The PDK used here is ASAP7 with modified .lib files: the timing, capacitance and power values were changed, while the .lef, .gds and wire RC files are unchanged. All results below are for the modified .lib, and differ from what the original PDK gives.

`src/rtl/aes_ctrl_pkg.sv`:
```
// Shared types and helpers for the AES controller slice: FSM state encoding,
// key-length codes and AHB shift-direction constants.
package aes_ctrl_pkg;

    typedef enum logic [2:0] {
        IDLE,
        FETCH_KEY,
        CHG_KEY,
        FETCH_BLK,
        ENC,
        WAIT,
        WRITE,
        ERROR
    } state_t;

    typedef enum logic [1:0] {
        KEY_128 = 2'b00,
        KEY_192 = 2'b01,
        KEY_256 = 2'b10,
        KEY_BAD = 2'b11
    } keylen_t;

    localparam logic AHB_IN  = 1'b0;
    localparam logic AHB_OUT = 1'b1;

    // Number of 32-bit key words delivered for each key length.
    function automatic logic [3:0] key_words(input keylen_t kl);
        case (kl)
            KEY_128: return 4'd4;
            KEY_192: return 4'd6;
            KEY_256: return 4'd8;
            default: return 4'd4;
        endcase
    endfunction

endpackage

```
`src/rtl/aes_beat_ctr.sv`:
```
// Beat counter with sync clear, parallel load and saturation at a terminal value.
// Priority: reset/clear, then load, then increment.
module aes_beat_ctr #(
    parameter int W = 4
) (
    input  logic         clk,
    input  logic         rst,
    input  logic         en,
    input  logic         clr,
    input  logic         load,
    input  logic [W-1:0] load_val,
    input  logic [W-1:0] term_val,
    output logic [W-1:0] count
);

    always_ff @(posedge clk) begin
        if (rst || clr) begin
            count <= '0;
        end else if (load) begin
            count <= load_val;
        end else if (en && (count != term_val)) begin
            count <= count + W'(1);
        end
    end

endmodule

```
`src/rtl/aes_ctrl_pipe.sv`:
```
// AES controller sequencing AHB beats, GenKey loading and AESctr runs with a
// one-block prefetch buffer. Optional watchdog enabled by AES_CTRL_TIMEOUT_EN.
module aes_ctrl_pipe
    import aes_ctrl_pkg::*;
#(
    parameter int BLK_WORDS   = 4,
    parameter int CNT_W       = 4,
    parameter int TIMEOUT_CYC = 64
) (
    input  logic             clk,
    input  logic             rst,
    input  logic             start,
    input  logic             data_received,
    input  logic             data_type,
    input  logic             enc_dec,
    input  logic [1:0]       key_len,
    input  logic             chg_key_done,
    input  logic             enc_done,
    output logic             opt_mode,
    output logic             load_key,
    output logic             aes_load,
    output logic             aes_enable,
    output logic             ahb_mode,
    output logic             ahb_shift_en,
    output logic             done_chg_key,
    output logic [CNT_W-1:0] word_idx,
    output logic             busy,
    output logic             error
);

    localparam logic [CNT_W-1:0] BLK_LAST = CNT_W'(BLK_WORDS - 1);
    localparam logic [CNT_W-1:0] BLK_FULL = CNT_W'(BLK_WORDS);
    localparam logic [CNT_W-1:0] IDX_MAX  = {CNT_W{1'b1}};

    state_t           state;
    state_t           state_nxt;
    keylen_t          key_len_q;
    logic [CNT_W-1:0] key_last;
    logic [CNT_W-1:0] pf_cnt;

    logic key_last_beat;
    logic blk_last_beat;
    logic wr_last;
    logic pf_beat;
    logic pf_full;
    logic pf_partial;

    logic idx_en;
    logic idx_clr;
    logic idx_load;
    logic pf_en;
    logic pf_clr;
    logic wd_expired;

    assign key_last      = CNT_W'(key_words(key_len_q) - 4'd1);
    assign key_last_beat = (state == FETCH_KEY) && data_received && (word_idx == key_last);
    assign blk_last_beat = (state == FETCH_BLK) && data_received && (word_idx == BLK_LAST);
    assign wr_last       = (state == WRITE) && (word_idx == BLK_LAST);
    assign pf_full       = (pf_cnt == BLK_FULL);
    assign pf_partial    = (pf_cnt != '0) && !pf_full;

    // Prefetch only accepts data words while AESctr is busy; key words wait for IDLE.
    assign pf_beat = (state == WAIT) && start && !data_type && data_received && !pf_full;

`ifdef AES_CTRL_TIMEOUT_EN
    localparam int              WD_W    = $clog2(TIMEOUT_CYC + 1);
    localparam logic [WD_W-1:0] WD_LAST = WD_W'(TIMEOUT_CYC - 1);

    logic [WD_W-1:0] wd_cnt;

    always_ff @(posedge clk) begin
        if (rst || (state_nxt != state)) begin
            wd_cnt <= '0;
        end else if (wd_cnt != WD_LAST) begin
            wd_cnt <= wd_cnt + WD_W'(1);
        end
    end

    assign wd_expired = (wd_cnt == WD_LAST);
`else
    assign wd_expired = 1'b0;
`endif

    always_ff @(posedge clk) begin
        if (rst) begin
            state <= IDLE;
        end else begin
            state <= state_nxt;
        end
    end

    always_comb begin
        state_nxt = state;
        case (state)
            IDLE: begin
                if (start) begin
                    if (!data_type) begin
                        state_nxt = FETCH_BLK;
                    end else if (keylen_t'(key_len) == KEY_BAD) begin
                        state_nxt = ERROR;
                    end else begin
                        state_nxt = FETCH_KEY;
                    end
                end
            end
            FETCH_KEY: begin
                if (key_last_beat) state_nxt = CHG_KEY;
            end
            CHG_KEY: begin
                if (chg_key_done)    state_nxt = IDLE;
                else if (wd_expired) state_nxt = ERROR;
            end
            FETCH_BLK: begin
                if (blk_last_beat) state_nxt = ENC;
            end
            ENC: begin
                state_nxt = WAIT;
            end
            WAIT: begin
                if (enc_done)        state_nxt = WRITE;
                else if (wd_expired) state_nxt = ERROR;
            end
            WRITE: begin
                // A full prefetch buffer goes straight back to AESctr.
                if (wr_last) begin
                    if (pf_full)         state_nxt = ENC;
                    else if (pf_partial) state_nxt = FETCH_BLK;
                    else                 state_nxt = IDLE;
                end
            end
            ERROR: begin
                if (!start) state_nxt = IDLE;
            end
            default: state_nxt = IDLE;
        endcase
    end

    always_comb begin
        idx_en   = 1'b0;
        idx_clr  = 1'b0;
        idx_load = 1'b0;
        pf_en    = pf_beat;
        pf_clr   = wr_last || (state == ERROR) || (state == IDLE);
        case (state)
            FETCH_KEY: begin
                idx_en  = data_received;
                idx_clr = key_last_beat;
            end
            FETCH_BLK: begin
                idx_en  = data_received;
                idx_clr = blk_last_beat;
            end
            WRITE: begin
                idx_en   = 1'b1;
                idx_load = wr_last && pf_partial;
                idx_clr  = wr_last && !pf_partial;
            end
            IDLE, ERROR: begin
                idx_clr = 1'b1;
            end
            default: begin
                idx_en = 1'b0;
            end
        endcase
    end

    aes_beat_ctr #(.W(CNT_W)) u_idx_ctr (
        .clk      (clk),
        .rst      (rst),
        .en       (idx_en),
        .clr      (idx_clr),
        .load     (idx_load),
        .load_val (pf_cnt),
        .term_val (IDX_MAX),
        .count    (word_idx)
    );

    aes_beat_ctr #(.W(CNT_W)) u_pf_ctr (
        .clk      (clk),
        .rst      (rst),
        .en       (pf_en),
        .clr      (pf_clr),
        .load     (1'b0),
        .load_val ('0),
        .term_val (BLK_FULL),
        .count    (pf_cnt)
    );

    // Mode and key length are captured when a request leaves IDLE.
    always_ff @(posedge clk) begin
        if (rst) begin
            opt_mode     <= 1'b0;
            key_len_q    <= KEY_128;
            done_chg_key <= 1'b0;
        end else begin
            if ((state == IDLE) && start) begin
                opt_mode  <= enc_dec;
                key_len_q <= keylen_t'(key_len);
            end
            done_chg_key <= (state == CHG_KEY) && chg_key_done;
        end
    end

    always_comb begin
        load_key     = 1'b0;
        aes_load     = 1'b0;
        aes_enable   = 1'b0;
        ahb_mode     = AHB_IN;
        ahb_shift_en = 1'b0;
        busy         = (state != IDLE);
        error        = 1'b0;
        case (state)
            FETCH_KEY: ahb_shift_en = data_received && (word_idx <= key_last);
            CHG_KEY:   load_key     = 1'b1;
            FETCH_BLK: ahb_shift_en = data_received && (word_idx <= BLK_LAST);
            ENC: begin
                aes_load   = 1'b1;
                aes_enable = 1'b1;
            end
            WAIT: begin
                aes_enable   = 1'b1;
                ahb_shift_en = pf_beat;
            end
            WRITE: begin
                ahb_mode     = AHB_OUT;
                ahb_shift_en = 1'b1;
            end
            ERROR:   error = 1'b1;
            default: load_key = 1'b0;
        endcase
    end

endmodule
```
`config.mk`:
```
export PLATFORM = asap7
export DESIGN_NAME = aes_ctrl_pipe
export DESIGN_NICKNAME = d
export VERILOG_FILES = /design/src/rtl/aes_ctrl_pkg.sv /design/src/rtl/aes_beat_ctr.sv /design/src/rtl/aes_ctrl_pipe.sv
export SDC_FILE = /design/constraint.sdc
export NUM_CORES = 1
export LEC_CHECK = 0
export BUFFER_PORTS_ARGS = -buffer_cell BUFx2_ASAP7_75t_R
export CORE_ASPECT_RATIO = 0.7
export CORE_MARGIN = 2
export CORE_UTILIZATION = 56
export CORNER = WC
export DETAILED_ROUTE_END_ITERATION = 8
export PLACE_DENSITY = 0.81
export RECOVER_POWER = 100
export SETUP_SLACK_MARGIN = 2.0
export SYNTH_ARGS = -nofsm -noshare
export SYNTH_HDL_FRONTEND = slang
export SYNTH_SLANG_ARGS = --single-unit
export WC_NLDM_LIB_FILES = /design/modified/asap7sc7p5t_AO_RVT_SS_nldm_211120.lib /design/modified/asap7sc7p5t_INVBUF_RVT_SS_nldm_220122.lib /design/modified/asap7sc7p5t_OA_RVT_SS_nldm_211120.lib /design/modified/asap7sc7p5t_SIMPLE_RVT_SS_nldm_211120.lib /design/modified/asap7sc7p5t_SEQ_RVT_SS_nldm_220123.lib
```
`constraint.sdc`:
```
# times in ps, capacitances in fF
create_clock -name clk -period 840 [get_ports clk]
set_input_delay 126 -clock clk [delete_from_list [all_inputs] [get_ports clk]]
set_output_delay 126 -clock clk [all_outputs]
set_load 2 [all_outputs]
```
`asap7_excerpts/config.mk`:
```
# Some lines of asap7/config.mk
# A value set with ?= is a default, which the design's own settings replace.
export DONT_USE_CELLS          = *x1p*_ASAP7* *xp*_ASAP7*
export DONT_USE_CELLS          += SDF* ICG*
export MIN_ROUTING_LAYER       ?= M2
export MIN_CLK_ROUTING_LAYER   ?= M4
export MAX_ROUTING_LAYER       ?= M7
```
`asap7_excerpts/tech.lef`:
```
# Some lines of asap7/lef/asap7_tech_1x_201209.lef
LAYER M1
  TYPE ROUTING ;
  DIRECTION VERTICAL ;
  PITCH 0.036 ;
  WIDTH 0.018 ;
END M1
LAYER M2
  TYPE ROUTING ;
  DIRECTION HORIZONTAL ;
  WIDTH 0.018 ;
  PITCH 0.045 0.036 ;
END M2
LAYER M3
  TYPE ROUTING ;
  DIRECTION VERTICAL ;
  PITCH 0.036 ;
  WIDTH 0.018 ;
END M3
LAYER M4
  TYPE ROUTING ;
  DIRECTION HORIZONTAL ;
  PITCH 0.048 ;
  WIDTH 0.024 ;
END M4
LAYER M5
  TYPE ROUTING ;
  DIRECTION VERTICAL ;
  PITCH 0.048 ;
  WIDTH 0.024 ;
END M5
LAYER M6
  TYPE ROUTING ;
  DIRECTION HORIZONTAL ;
  PITCH 0.064 ;
  WIDTH 0.032 ;
END M6
LAYER M7
  TYPE ROUTING ;
  DIRECTION VERTICAL ;
  PITCH 0.064 ;
  WIDTH 0.032 ;
  TYPE ROUTING ;
  DIRECTION VERTICAL ;
END M7
# Some lines of asap7/lef/asap7sc7p5t_28_R_1x_220121a.lef
SITE asap7sc7p5t
  CLASS CORE ;
  SIZE 0.054 BY 0.270 ;
END asap7sc7p5t
```
`asap7_excerpts/setRC.tcl`:
```
# Some lines of asap7/setRC.tcl
# Resistance in kohm and capacitance in fF, per um of wire. Final timing uses extracted values instead.
set_layer_rc -layer M2 -resistance 4.62311E-02 -capacitance 1.84542E-01
set_layer_rc -layer M3 -resistance 3.63251E-02 -capacitance 1.53955E-01
set_layer_rc -layer M4 -resistance 2.03083E-02 -capacitance 1.89434E-01
set_layer_rc -layer M5 -resistance 1.93005E-02 -capacitance 1.71593E-01
set_layer_rc -layer M6 -resistance 1.18619E-02 -capacitance 1.76146E-01
set_layer_rc -layer M7 -resistance 1.25311E-02 -capacitance 1.47030E-01
set_wire_rc -signal -resistance 3.23151E-02 -capacitance 1.73323E-01
set_wire_rc -clock -resistance 5.13971E-02 -capacitance 1.44549E-01
```
`asap7_excerpts/modified/cells.lib`:
```
/* Modified .lib (not the original ASAP7 values) */
/* Excerpt of the modified library that the flow read. It holds, for a selection of cell families,
   the type with the most total area after synthesis of run 1. It also covers part of the worst
   setup path after synthesis of run 1. Some of that path's arcs have their delay table, with only
   the index points near the path's slews and loads. Where several tables fit an arc's edges, the
   slowest sets its delay; tables that set no delay on this path are left out. Further tables are
   examples, with their first few index points only. Units and nominal conditions, the same in each
   file, are given once. Everything else is left out. */
/* /design/modified/asap7sc7p5t_AO_RVT_SS_nldm_211120.lib (modified) */
library (asap7sc7p5t_AO_RVT_SS_nldm_211120) {
  delay_model : table_lookup;
  capacitive_load_unit (1,ff);
  leakage_power_unit : "1pW";
  time_unit : "1ps";
  voltage_unit : "1V";
  input_threshold_pct_fall : 50;
  input_threshold_pct_rise : 50;
  nom_voltage : 0.63;
  output_threshold_pct_fall : 50;
  output_threshold_pct_rise : 50;
  slew_lower_threshold_pct_fall : 10;
  slew_lower_threshold_pct_rise : 10;
  slew_upper_threshold_pct_fall : 90;
  slew_upper_threshold_pct_rise : 90;
  lu_table_template (delay_template_7x7_x1) {
    variable_1 : input_net_transition;
    variable_2 : total_output_net_capacitance;
  }
  power_lut_template (power_template_7x7_x1) {
    variable_1 : input_transition_time;
    variable_2 : total_output_net_capacitance;
  }
  cell (AO21x1_ASAP7_75t_R) {
    area : 0.08748;
    leakage_power () {
      value : 3175.18;
    }
    pin (Y) {
      direction : output;
      function : "(A1 * A2) + (B)";
      internal_power () {
        related_pin : "B";
        when : "(!A1 * !A2)";
        rise_power (power_template_7x7_x1) {
          index_1 ("5, 10, 20");
          index_2 ("0.72, 1.44");
          values ( \
            "0.0933012, 0.0963619", \
            "0.0905985, 0.0937777", \
            "0.0856295, 0.0884424" \
          );
        }
      }
    }
    pin (A1) {
      direction : input;
      capacitance : 0.39617;
    }
    pin (A2) {
      direction : input;
      capacitance : 0.406754;
    }
    pin (B) {
      direction : input;
      capacitance : 0.407439;
    }
  }
  cell (AO32x1_ASAP7_75t_R) {
    area : 0.11664;
    pin (Y) {
      direction : output;
      function : "(A1 * A2 * A3) + (B1 * B2)";
      timing () {
        related_pin : "B2";
        timing_sense : positive_unate;
        timing_type : combinational;
        when : "(A1 * A2 * !A3 * B1)";
        cell_rise (delay_template_7x7_x1) {
          index_1 ("40, 80");
          index_2 ("0.72, 1.44");
          values ( \
            "68.061, 78.1096", \
            "81.3219, 91.684" \
          );
        }
      }
    }
    pin (A1) {
      direction : input;
      capacitance : 0.359573;
    }
    pin (A2) {
      direction : input;
      capacitance : 0.294798;
    }
    pin (A3) {
      direction : input;
      capacitance : 0.331989;
    }
    pin (B1) {
      direction : input;
      capacitance : 0.319852;
    }
    pin (B2) {
      direction : input;
      capacitance : 0.287282;
    }
  }
}
/* /design/modified/asap7sc7p5t_INVBUF_RVT_SS_nldm_220122.lib (modified) */
library (asap7sc7p5t_INVBUF_RVT_SS_nldm_211120) {
  lu_table_template (delay_template_7x7_x1) {
    variable_1 : input_net_transition;
    variable_2 : total_output_net_capacitance;
  }
  cell (BUFx2_ASAP7_75t_R) {
    area : 0.0729;
    leakage_power () {
      value : 3451.2;
    }
    pin (Y) {
      direction : output;
      function : "A";
    }
    pin (A) {
      direction : input;
      capacitance : 0.420395;
    }
  }
  cell (BUFx6f_ASAP7_75t_R) {
    area : 0.1458;
    pin (Y) {
      direction : output;
      function : "A";
      timing () {
        related_pin : "A";
        timing_sense : positive_unate;
        timing_type : combinational;
        cell_fall (delay_template_7x7_x1) {
          index_1 ("20, 40");
          index_2 ("2.88, 5.76");
          values ( \
            "30.8248, 34.446", \
            "38.187, 41.8329" \
          );
        }
      }
    }
    pin (A) {
      direction : input;
      capacitance : 0.928969;
    }
  }
  cell (INVx1_ASAP7_75t_R) {
    area : 0.04374;
    leakage_power () {
      value : 763.731;
    }
    pin (Y) {
      direction : output;
      function : "!A";
    }
    pin (A) {
      direction : input;
      capacitance : 0.654006;
    }
  }
  cell (INVx6_ASAP7_75t_R) {
    area : 0.11664;
    pin (Y) {
      direction : output;
      function : "!A";
      timing () {
        related_pin : "A";
        timing_sense : negative_unate;
        timing_type : combinational;
        cell_rise (delay_template_7x7_x1) {
          index_1 ("40, 80, 160");
          index_2 ("5.76, 11.52, 23.04");
          values ( \
            "34.1398, 46.8535, 66.6465", \
            "45.0363, 63.0033, 88.929", \
            "59.4132, 84.1938, 120.235" \
          );
        }
      }
    }
    pin (A) {
      direction : input;
      capacitance : 3.65206;
    }
  }
}
/* /design/modified/asap7sc7p5t_OA_RVT_SS_nldm_211120.lib (modified) */
library (asap7sc7p5t_OA_RVT_SS_nldm_211120) {
  lu_table_template (delay_template_7x7_x1) {
    variable_1 : input_net_transition;
    variable_2 : total_output_net_capacitance;
  }
  cell (OA211x2_ASAP7_75t_R) {
    area : 0.11664;
    leakage_power () {
      value : 2289.61;
    }
    pin (Y) {
      direction : output;
      function : "(A1 * B * C) + (A2 * B * C)";
      timing () {
        related_pin : "C";
        timing_sense : positive_unate;
        timing_type : combinational;
        when : "(A1 * A2 * B)";
        cell_fall (delay_template_7x7_x1) {
          index_1 ("80, 160");
          index_2 ("1.44, 2.88");
          values ( \
            "141.478, 152.042", \
            "186.677, 198.076" \
          );
        }
      }
    }
    pin (A1) {
      direction : input;
      capacitance : 0.362014;
    }
    pin (A2) {
      direction : input;
      capacitance : 0.385122;
    }
    pin (B) {
      direction : input;
      capacitance : 0.291954;
    }
    pin (C) {
      direction : input;
      capacitance : 0.300125;
    }
  }
}
/* /design/modified/asap7sc7p5t_SIMPLE_RVT_SS_nldm_211120.lib (modified) */
library (asap7sc7p5t_SIMPLE_RVT_SS_nldm_211120) {
  lu_table_template (delay_template_7x7_x1) {
    variable_1 : input_net_transition;
    variable_2 : total_output_net_capacitance;
  }
  power_lut_template (power_template_7x7_x1) {
    variable_1 : input_transition_time;
    variable_2 : total_output_net_capacitance;
  }
  cell (AND3x1_ASAP7_75t_R) {
    area : 0.08748;
    leakage_power () {
      value : 1688.74;
    }
    pin (Y) {
      direction : output;
      function : "(A * B * C)";
      timing () {
        related_pin : "A";
        timing_sense : positive_unate;
        timing_type : combinational;
        cell_rise (delay_template_7x7_x1) {
          index_1 ("5, 10, 20");
          index_2 ("0.72, 1.44");
          values ( \
            "44.9846, 53.1679", \
            "46.6826, 54.8177", \
            "50.5749, 58.7339" \
          );
        }
      }
      internal_power () {
        related_pin : "C";
        rise_power (power_template_7x7_x1) {
          index_1 ("5, 10");
          index_2 ("0.72, 1.44");
          values ( \
            "0.130849, 0.135711", \
            "0.127726, 0.132481" \
          );
        }
      }
    }
    pin (A) {
      direction : input;
      capacitance : 0.499288;
    }
    pin (B) {
      direction : input;
      capacitance : 0.465131;
    }
    pin (C) {
      direction : input;
      capacitance : 0.464412;
    }
  }
  cell (NAND2x1_ASAP7_75t_R) {
    area : 0.08748;
    leakage_power () {
      value : 1254.48;
    }
    pin (Y) {
      direction : output;
      function : "(!A) + (!B)";
      timing () {
        related_pin : "A";
        timing_sense : negative_unate;
        timing_type : combinational;
        cell_rise (delay_template_7x7_x1) {
          index_1 ("5, 10");
          index_2 ("0.72, 1.44, 2.88");
          values ( \
            "14.3414, 18.8888, 27.7922", \
            "15.9167, 20.5032, 29.4434" \
          );
        }
      }
    }
    pin (A) {
      direction : input;
      capacitance : 0.702923;
    }
    pin (B) {
      direction : input;
      capacitance : 0.702577;
    }
  }
  cell (NOR2x1_ASAP7_75t_R) {
    area : 0.08748;
    leakage_power () {
      value : 2164.05;
    }
    pin (Y) {
      direction : output;
      function : "(!A * !B)";
      timing () {
        related_pin : "A";
        timing_sense : negative_unate;
        timing_type : combinational;
        cell_rise (delay_template_7x7_x1) {
          index_1 ("5, 10, 20");
          index_2 ("0.72, 1.44, 2.88");
          values ( \
            "17.2914, 23.0576, 34.4639", \
            "19.3152, 25.1241, 36.5774", \
            "22.8187, 28.671, 40.194" \
          );
        }
      }
    }
    pin (A) {
      direction : input;
      capacitance : 1.02482;
    }
    pin (B) {
      direction : input;
      capacitance : 1.04166;
    }
  }
  cell (OR3x1_ASAP7_75t_R) {
    area : 0.08748;
    leakage_power () {
      value : 1478.14;
    }
    pin (Y) {
      direction : output;
      function : "(A) + (B) + (C)";
    }
    pin (A) {
      direction : input;
      capacitance : 0.598605;
    }
    pin (B) {
      direction : input;
      capacitance : 0.556884;
    }
    pin (C) {
      direction : input;
      capacitance : 0.557452;
    }
  }
  cell (OR3x2_ASAP7_75t_R) {
    area : 0.10206;
    pin (Y) {
      direction : output;
      function : "(A) + (B) + (C)";
      timing () {
        related_pin : "A";
        timing_sense : positive_unate;
        timing_type : combinational;
        cell_fall (delay_template_7x7_x1) {
          index_1 ("20, 40, 80, 160");
          index_2 ("1.44, 2.88, 5.76, 11.52");
          values ( \
            "85.9764, 96.2009, 112.33, 138.918", \
            "94.1991, 104.406, 120.521, 147.136", \
            "112.092, 122.332, 138.399, 165.05", \
            "138.11, 148.801, 165.683, 193.18" \
          );
        }
      }
    }
    pin (A) {
      direction : input;
      capacitance : 0.599217;
    }
    pin (B) {
      direction : input;
      capacitance : 0.554548;
    }
    pin (C) {
      direction : input;
      capacitance : 0.586743;
    }
  }
  cell (XNOR2x2_ASAP7_75t_R) {
    area : 0.16038;
    leakage_power () {
      value : 6822.32;
    }
    pin (Y) {
      direction : output;
      function : "(A * B) + (!A * !B)";
      timing () {
        related_pin : "A";
        timing_sense : positive_unate;
        timing_type : combinational;
        when : "B";
        cell_rise (delay_template_7x7_x1) {
          index_1 ("5, 10, 20");
          index_2 ("1.44, 2.88, 5.76");
          values ( \
            "32.2259, 38.1732, 48.4491", \
            "33.5633, 39.5127, 49.7896", \
            "36.1992, 42.1377, 52.4178" \
          );
        }
      }
    }
    pin (A) {
      direction : input;
      capacitance : 0.902191;
    }
    pin (B) {
      direction : input;
      capacitance : 0.858791;
    }
  }
}
/* /design/modified/asap7sc7p5t_SEQ_RVT_SS_nldm_220123.lib (modified) */
library (asap7sc7p5t_SEQ_RVT_SS_nldm_220123) {
  lu_table_template (delay_template_7x7) {
    variable_1 : input_net_transition;
    variable_2 : total_output_net_capacitance;
  }
  power_lut_template (passive_power_template_7x1) {
    variable_1 : input_transition_time;
  }
  cell (DFFHQNx1_ASAP7_75t_R) {
    area : 0.2916;
    leakage_power () {
      value : 5194.6;
    }
    pin (QN) {
      direction : output;
      function : "IQN";
      timing () {
        related_pin : "CLK";
        timing_sense : non_unate;
        timing_type : rising_edge;
        cell_rise (delay_template_7x7) {
          index_1 ("5, 10");
          index_2 ("0.72, 1.44, 2.88");
          values ( \
            "110.919, 123.221, 143.365", \
            "113.828, 126.122, 146.276" \
          );
        }
      }
    }
    pin (CLK) {
      direction : input;
      capacitance : 0.410907;
      internal_power () {
        when : "(!D * !QN)";
        fall_power (passive_power_template_7x1) {
          index_1 ("5, 10, 20");
          values ( \
            "0.568641, 0.565991, 0.560829" \
          );
        }
      }
    }
    pin (D) {
      direction : input;
      capacitance : 0.482748;
    }
    ff (IQN,IQNN) {
      clocked_on : "CLK";
      next_state : "!D";
    }
  }
}
```
The following results are with the modified .lib, not the original.
== Yosys cells after proc, flatten, opt, wreduce, memory -nomap -nowiden ==
Cells that the tools add are included.

* Register bits after elaboration: 15
* Logic and storage cells: 90
* Bits of input ports: 10

* Mux-type cells: 24
* Add/sub/neg operators: 3
* Eq/ne operators: 22
* $lt $le $gt $ge: 2
* Reductions and logical operators: 33

{| class="wikitable"
|+ Operators by type and width
! cell !! count
|-
| $mux W3 || 10
|-
| $pmux W3 S8 || 1
|-
| $logic_and A1 B1 Y1 || 18
|-
| $ne A2 B2 Y1 const B || 7
|-
| $eq A3 B3 Y1 const B || 4
|-
| $add A4 B1 Y4 const B || 2
|-
| $mux W4 || 2
|-
| $pmux W1 S4 || 2
|-
| $pmux W4 S2 || 1
|-
| $reduce_and A7 Y1 || 1
|-
| $eq A3 B2 Y1 const B || 2
|-
| $mux W1 || 6
|-
| $reduce_or A2 Y1 || 3
|-
| $eq A2 B2 Y1 const B || 2
|-
| $eq A4 B2 Y1 const B || 1
|-
| $eq A4 B3 Y1 const B || 1
|-
| $eq A4 B4 Y1 || 1
|-
| $le A4 B2 Y1 const B || 1
|-
| $le A4 B4 Y1 || 1
|-
| $logic_or A1 B1 Y1 || 4
|-
| $ne A4 B3 Y1 const B || 1
|-
| $ne A4 B4 Y1 const B || 1
|-
| $reduce_bool A4 Y1 || 1
|-
| $sub A4 B1 Y4 const B || 1
|-
| 8 further kinds || 10
|}

== Longest topological paths before layout ==
Gate-level depths: netlist of run 1.

* Depth in word-level cells: 7
* Mapped depth: 7
* Mapped depth without buffers: 6

== Cells and area by module ==
Synthesis of run 1 repeated with hierarchy kept, for this count alone.

* Cells, all modules: 197
* Area total of the unflattened synthesis: 21.170 um^2

{| class="wikitable"
|+ By module, submodules not included
! module !! sequential area each (um^2) !! cells each !! instances !! area an instance (um^2)
|-
| aes_ctrl_pipe || 2.041 || 109 || 1 || 10.789
|-
| aes_beat_ctr || 1.166 || 44 || 2 || 5.190
|}

== Least setup slack after synthesis of run 1 ==
No wires, ideal clock.

* Path type: register to register
* Start: register state[0]
* End: register u_idx_ctr.count[0]
* Arrival: 651.1 ps
* Cell stages (with the launch flop): 8
* Slack: 175.6 ps
* Clock period less this slack: 664.4 ps
* Setup time: 13.3 ps
* Required time: 826.7 ps
* Cell sequence: DFFHQNx1 > INVx3 > OR3x2 > INVx6 > AO32x1 > AOI211x1 > OA211x2 > BUFx6f

* Cells in the longest elaborated chain, start to end: 5
* Elaborated cells on any way between the ends: 21
* Classes of those cells: 4 x eq/ne; 4 x mux; 13 x reduce/logical

{| class="wikitable"
|+ Ends and longest elaborated chain
! element !! RTL line !! source
|-
| from (decl) || aes_ctrl_pipe.sv:35 || <nowiki>state_t state;</nowiki>
|-
| from (signal assigned) || aes_ctrl_pipe.sv:88 || <nowiki>state <= state_nxt;</nowiki>
|-
| $eq A3 B1 Y1, or another cell as far along || aes_ctrl_pipe.sv:56, aes_ctrl_pipe.sv:144 ||
|-
| $reduce_or A2 Y1 (no source line), or another cell as far along || - ||
|-
| $pmux W1 S2, or another cell as far along || aes_ctrl_pipe.sv:144 || <nowiki>case (state)</nowiki>
|-
| $logic_and A1 B1 Y1, or another cell as far along || aes_beat_ctr.sv:21 || <nowiki>end else if (en && (count != term_val)) begin</nowiki>
|-
| $reduce_bool A2 Y1 (no source line), or another cell as far along || - ||
|-
| to (signal assigned) || aes_beat_ctr.sv:20 || <nowiki>count <= load_val;</nowiki>
|-
| to (signal assigned) || aes_beat_ctr.sv:22 || <nowiki>count <= count + W'(1);</nowiki>
|-
| to (decl) || aes_beat_ctr.sv:13 || <nowiki>output logic [W-1:0] count</nowiki>
|}

Parallel ways exist; a longest one is shown, timed or not.
A chain may end at the register's enable or synchronous reset.

== Worst setup path after layout of run 1 ==
* Start: register state[1]
* End: output ahb_shift_en

* Cells in the longest elaborated chain, start to end: 6
* Elaborated cells on any way between the ends: 9
* Classes of those cells: 4 x eq/ne; 1 x mux; 4 x reduce/logical

{| class="wikitable"
|+ Ends and longest elaborated chain
! element !! RTL line !! source
|-
| $eq A3 B3 Y1 || aes_ctrl_pipe.sv:63, aes_ctrl_pipe.sv:212 ||
|-
| $logic_and A1 B1 Y1 (4 in series) || aes_ctrl_pipe.sv:63 || <nowiki>assign pf_beat = (state == WAIT) && start && !data_type && data_received && !pf_full;</nowiki>
|-
| $pmux W1 S4 * || aes_ctrl_pipe.sv:212 || <nowiki>case (state)</nowiki>
|-
| to (decl) || aes_ctrl_pipe.sv:24 || <nowiki>output logic ahb_shift_en,</nowiki>
|}

Mark *: on every way between the ends. The rest lies on a longest branch, timed or not.

== Use of the excerpt's cells after synthesis of run 1 ==
{| class="wikitable"
|+ Instances and area
! cell !! count !! total area (um^2)
|-
| DFFHQNx1 || 15 || 4.374
|-
| AND3x1 || 12 || 1.050
|-
| AO21x1 || 11 || 0.962
|-
| NAND2x1 || 11 || 0.962
|-
| OA211x2 || 7 || 0.816
|-
| INVx1 || 17 || 0.744
|-
| BUFx2 || 10 || 0.729
|-
| NOR2x1 || 8 || 0.700
|-
| XNOR2x2 || 4 || 0.642
|-
| BUFx6f || 3 || 0.437
|-
| OR3x1 || 5 || 0.437
|-
| AO32x1 || 1 || 0.117
|-
| INVx6 || 1 || 0.117
|-
| OR3x2 || 1 || 0.102
|-
| types not in the excerpt (24) || 44 || 5.118
|-
| all cells || 150 || 17.306
|}

== Worst setup path after synthesis of run 1, arc by arc ==
No wires, ideal clock.

* Path type: register to register
* Clock arrival at the launching flip-flop: 0.0 ps

{| class="wikitable"
|+ Arc by arc
! cell !! pins !! transitions !! slew at the input (ps) !! output load (fF) !! cell delay (ps) !! output arrival (ps)
|-
| DFFHQNx1 || CLK to QN || rise to rise || 0.0 || 2.28 || 132.1 || 132.1
|-
| INVx3 || A to Y || rise to fall || 81.5 || 3.52 || 44.7 || 176.7
|-
| OR3x2 || A to Y || fall to fall || 48.0 || 5.75 || 124.0 || 300.8
|-
| INVx6 || A to Y || fall to rise || 73.3 || 5.13 || 41.3 || 342.1
|-
| AO32x1 || B2 to Y || rise to rise || 50.2 || 0.64 || 70.3 || 412.4
|-
| AOI211x1 || A2 to Y || rise to fall || 35.0 || 1.64 || 63.9 || 476.3
|-
| OA211x2 || C to Y || fall to fall || 84.5 || 0.93 || 140.2 || 616.5
|-
| BUFx6f || A to Y || fall to fall || 38.4 || 0.48 || 34.6 || 651.1
|}

* Arrival: 651.1 ps
* Required time: 826.7 ps
* Slack: 175.6 ps

The following results are with the modified .lib, not the original.
==> results of run 1 <==
critical path, delay by kind of cell, from the launching register on:
| kind | cells | cell delay [ps] |
|---|---|---|
| flip-flops | 1 | 130 |
| AND/OR/NAND/NOR | 1 | 156 |
| AO/OA/AOI/OAI | 2 | 104 |
| buffers and inverters | 3 | 175 |
synthesized netlist by cell type (2+ instances only):
cell / instances
BUFx6f: 3
OA211x2: 7
NAND2x1: 11
AO21x1: 11
OR4x1: 3
AND3x1: 12
AND4x1: 2
OR2x2: 3
NOR2x1: 8
OR5x1: 3
OR3x1: 5
AND2x2: 6
BUFx2: 10
INVx1: 17
XNOR2x2: 4
DFFHQNx1: 15
OAI21x1: 4
AOI221x1: 2
OA21x2: 5
sequential cells by signal, summed over array words and instances (netlist names):
name,count
state,3
opt_mode,1
u_idx_ctr.count,4
done_chg_key,1
key_len_q,2
u_pf_ctr.count,4
power by group:
part / total (mW) / switching, mW / internal, mW
Clock: 0.0102 / 0.00519 / 0.00497
Combinational: 0.0449 / 0.0197 / 0.0249
Sequential: 0.0283 / 0.00167 / 0.0265
worst min path at each step:
stage          depth (start not counted)               from                 to
2_1_floorplan                          1                rst           state[0]
3_3_place_gp                           2  u_pf_ctr.count[2]  u_pf_ctr.count[2]
3_5_place_dp                           2  u_pf_ctr.count[2]  u_pf_ctr.count[2]
4_1_cts                                2       chg_key_done       done_chg_key
5_1_grt                                2       chg_key_done       done_chg_key
6_report                               2       chg_key_done       done_chg_key
final cells by class:
type                            count  area [um^2]
Clock inverter                      1       0.0583
Clock buffer                        3        0.219
Tap cell                           32        0.933
Timing Repair Buffer               25         1.82
Multi-Input combinational cell    100         10.6
Fill cell                         151         9.52
Inverter                           20        0.962
Sequential cell                    15         4.37
metal layers:
layer / up-vias / wire (um)
M7: - / 0
M5: 0 / 15
M6: 0 / 0
M1: 548 / -
M2: 760 / 130
M4: 22 / 39
M3: 105 / 185
cell families (layout without fill, tap and decap cells):
group / count (synthesis) / after routing
and+or+nand+nor: 57 / 57
AOI/OAI and AO/OA: 38 / 38
buffers and inverters: 35 / 49
DFF: 15 / 15
xor gates and xnor gates: 5 / 5
==> results.txt, run 1 <==
io pins: 23
Synth Register Bits: 15
Max Cap Viol: 0
layout cell share with drive strength beyond 1: 39.0%
diodes inserted: 0
Mapped Nets: 160
min Tclk post-route: 760 ps
setup bufs post-CTS: 0
clock buffer count from CTS: 3
Hold-fix buffers, CTS: 0
post-DP HPWL: 303 um
non-filler cells, final: 196
Detailed Route WL: 370 um
synth warn: 1
RSZ-0062 raised after global routing: no
vias per cell: 7.32
post-synthesis xor/xnor area fraction: 4.63%
# clock sinks: 15
GR Util M2: 10.2%
fin area: 18.9 um^2
gr usage total: 5.01%
core area: 28.5 um^2
CTS root buf: BUFx2
Synth cell types: 38
Final Skew: 5.83 ps
fraction of registers with async set/reset: 0%
first-pass GRT wire length: 595 um
Simple-Gate Fraction of Synth Area: 30.2%
htree depth: 1
CTS tree: done
most frequent cells in the layout: BUFx2, INVx1, DFFHQNx1, AND3x1
final hold slack: 73.3 ps
period utilization: 90.5%
pwr/cell area: 4400 mW/mm^2
r2r endpoint: u_idx_ctr.count[0]
synth top area cells: DFFHQNx1, AND3x1, AO21x1
NumNets Final: 175
Die H: 8.65 um
Reg2Reg Setup Slack: 131 ps
vias in the first global route: 1,333
M3 layer usage reported by global route: 9.96%
Rows: 16
Seq/Total Area, Yosys: 25.3%
synthesized cell area: 17.3 um^2
die area: 92.1 um^2
Slew HR: 49.5%
status: finished, final reports clean
RR Startpoint: state[0]
Compound-Gate Fraction of Synth Area: 26.3%
CP Launch Type: flop
Post-route DRC: 0
reg2reg path depth: 6
DR vias: 1,435
worst-case clock buffer depth: 2
worst skew pair latency: 69 ps
largest family of logic cells by synthesized area: simple AND/OR/NAND/NOR gates
Final Wtd Congestion: 0.524
worst endpoint required time: 714 ps
Crit-path slowest cell: OR5x1
Fin. Hold Viols: 0
fin. max-slew vios: 0
global routing usage on M4: 2.30%
pre-CTS WS: 174 ps
syn avg cell area: 0.115 um^2
Setup WS post-layout: 79.8 ps
Crit Path Class: flop to primary output
Initial Util: 60.8%
Worst Hold Class: input pin to flop
fmax: 1.32 GHz
Worst setup EP type: primary output
post-layout util: 66.5%
worst endpoint data arrival time: 634 ps
commonest non-fill, non-tap cell in the layout: BUFx2
Gate Count Post-Synth: 150
Worst Setup SP: state[1]
cell mode on critical path: BUFx2
total global routing overflow: 0
DRT antenna net count: 0
CP cell instances: BUFx2 -> INVx1 -> OR5x1 -> OAI21x1 -> AO21x1 -> BUFx2
busiest layer in global routing: M2
Synth area leader: DFFHQNx1
Critical Path Sink: ahb_shift_en
drt first pass iters: 3
placed cells: 192
Largest stage delay, worst path: 156 ps
post-synthesis adder-cell area fraction: 0%
wire length per cell: 1.89 um
leakage: 355 nW
I/O Buffers: 22
Top FF cell, synth: DFFHQNx1
Die X: 10.6 um
VDD IR max: 0.000912 V
drt initial violations: 45
Worst Tran Pin Value: 162 ps
Area Growth Syn to Fin: 9.44%
top-area cell type share of the netlist area: 25.3%
Setup violations, final: 0
Gates resized, CTS repair: 0
DP Area: 18.7 um^2
Clock transition at path regs: 43 ps
CP max FO: 14
largest net degree at the start of global routing: 15
total power: 0.0833 mW
setup TNS: 0 ps
(Power assumes the default switching activity.)
==> inputs of run 2 (changes only) <==
--- a/config.mk
+++ b/config.mk
@@ -6,7 +6,6 @@
 export NUM_CORES = 1
 export LEC_CHECK = 0
 export BUFFER_PORTS_ARGS = -buffer_cell BUFx2_ASAP7_75t_R
-export CORE_ASPECT_RATIO = 0.7
 export CORE_MARGIN = 2
 export CORE_UTILIZATION = 56
 export CORNER = WC
==> constraint.sdc (replaced) <==
# times in ps, capacitances in fF
create_clock -name clk -period 840 [get_ports clk]
set_input_delay 126 -clock clk [delete_from_list [all_inputs] [get_ports clk]]
set_output_delay 126 -clock clk [all_outputs]
set_load 10 [all_outputs]
The following results are with the modified .lib, not the original.
==> run 2 against run 1 <==
Non-clock buffer count stayed put. Global-route usage is 0.23 points lower. Worst hold slack worse by 2.2 ps. Clock power hardly changed. Via count is 3.8% lower. Largest cell class unchanged. Flip-flop and latch count stayed put. Utilization is 1.9 points higher. Clock-buffer cell count stayed put. Critical path depth is 1 lower. Final cell count is 3.1% higher. Highest routed layer unchanged. Final area is 1.2% higher.
==> results.txt, run 2 (synthesis results as in run 1) <==
Hold-fix buffers, CTS: 0
Die X: 9.56 um
pwr/cell area: 4800 mW/mm^2
wire length per cell: 1.75 um
Area Growth Syn to Fin: 10.7%
gr usage total: 4.79%
fmax: 1.32 GHz
period utilization: 90.0%
most frequent cells in the layout: BUFx2, INVx1, DFFHQNx1, AND3x1
total global routing overflow: 0
largest net degree at the start of global routing: 14
Final Wtd Congestion: 0.499
status: finished, final reports clean
P_int: 0.0569 mW
drt initial violations: 40
WL M2: 126 um
Rows: 19
Post-route DRC: 0
Detailed Route WL: 354 um
DR WL M4: 33 um
DRT antenna net count: 0
worst-case clock buffer depth: 2
CTS tree: done
Die H: 9.56 um
core area: 28.0 um^2
io pins: 23
Gates resized, CTS repair: 0
RSZ-0062 raised after global routing: no
switching share of total power: 37.8%
I/O Buffers: 22
# clock sinks: 15
Final Skew: 5.05 ps
sequential power share: 31.5%
vias per cell: 6.84
CP max FO: 5
Setup WS post-layout: 83.8 ps
vias in the first global route: 1,252
Worst Hold Class: input pin to flop
worst endpoint required time: 714 ps
commonest non-fill, non-tap cell in the layout: BUFx2
worst endpoint data arrival time: 630 ps
Fill cells: 154
DR vias: 1,381
htree depth: 1
post-DP HPWL: 292 um
biggest registers after layout: u_idx_ctr.count x4, u_pf_ctr.count x4, state x3
VDD IR max: 0.00215 V
Slew HR: 49.1%
fin. max-slew vios: 0
clock buffer count from CTS: 3
die area: 91.4 um^2
Comb pwr share: 57.3%
Initial Util: 61.9%
setup bufs post-CTS: 0
routed wl M3: 178 um
NumNets Final: 175
worst skew pair latency: 68 ps
drt first pass iters: 3
CP Launch Type: flop
first-pass GRT wire length: 570 um
clock share of power: 11.1%
Max Cap Viol: 0
CTS root buf: BUFx2
Setup violations, final: 0
leakage: 357 nW
switching pwr: 0.0348 mW
diodes inserted: 0
Clock transition at path regs: 46 ps
min Tclk post-route: 756 ps
layout cell share with drive strength beyond 1: 39.6%
Worst Tran Pin Value: 163 ps
Worst setup EP type: primary output
pre-CTS WS: 154 ps
Fin. Hold Viols: 0
Crit Path Class: flop to primary output
setup TNS: 0 ps
[run 2: cell count changes in the layout (fill, tap and decap cells not counted)]
cell and delta:
BUFx2 -1, INVx1 -1, BUFx3 +1, INVx3 +1
[run 2: metal layers]
| metal | GRT usage (%) | vias to the layer above | share of wire (%) |
|---|---|---|---|
| M1 | - | 548 | - |
| M2 | 10.5 | 729 | 36 |
| M3 | 9.23 | 81 | 50 |
| M4 | 1.86 | 23 | 9.3 |
| M5 | 1.70 | 0 | 4.5 |
| M6 | 0 | 0 | 0 |
| M7 | 0 | - | 0 |
[run 2: path summary, 6_finish.rpt]
kind,slack [ps],start,cells past startpoint,to
worst max register to register,109,state[1],6,u_idx_ctr.count[0]
worst max-delay path,84,state[1],5,ahb_shift_en
worst min-delay path,71,chg_key_done,2,done_chg_key
worst min register to register,153,u_pf_ctr.count[2],2,u_pf_ctr.count[2]
[run 2: power by group through the flow]
stage,combinational (mW),sequential [mW],clock [mW]
2_1_floorplan,0.0495,0.0295,0
3_3_place_gp,0.0525,0.0298,0
3_5_place_dp,0.0528,0.0300,0
4_1_cts,0.0530,0.0290,0.0103
5_1_grt,0.0543,0.0292,0.0111
6_report,0.0528,0.0290,0.0103
[run 2: area by class of cell]
cell class	count	area (um^2)	share of cell area (%)
Clock buffer	3	0.219	1.14
Clock inverter	1	0.0583	0.304
Inverter	20	0.991	5.18
Multi-Input combinational cell	100	10.6	55.2
Sequential cell	15	4.37	22.8
Tap cell	38	1.11	5.78
Timing Repair Buffer	25	1.84	9.59
[run 2: through the flow]
stage	std cells	power (mW)	cell area, um^2	utilization (%)	hold WS (ps)
floorplan	150	0.0790	17.3	-	122
global placement	198	0.0823	18.9	67.6	152
detailed placement	198	0.0828	18.9	67.6	152
CTS	202	0.0923	19.2	68.6	71.5
global route	202	0.0945	19.2	68.5	66.1
finish	202	0.0920	19.2	68.5	71.1
[run 2: critical path: stages (launching register included)]
cell and delay (ps):
DFFHQNx1 169, INVx1 68, OR5x1 159, OAI21x1 46, AO21x1 54, BUFx2 64
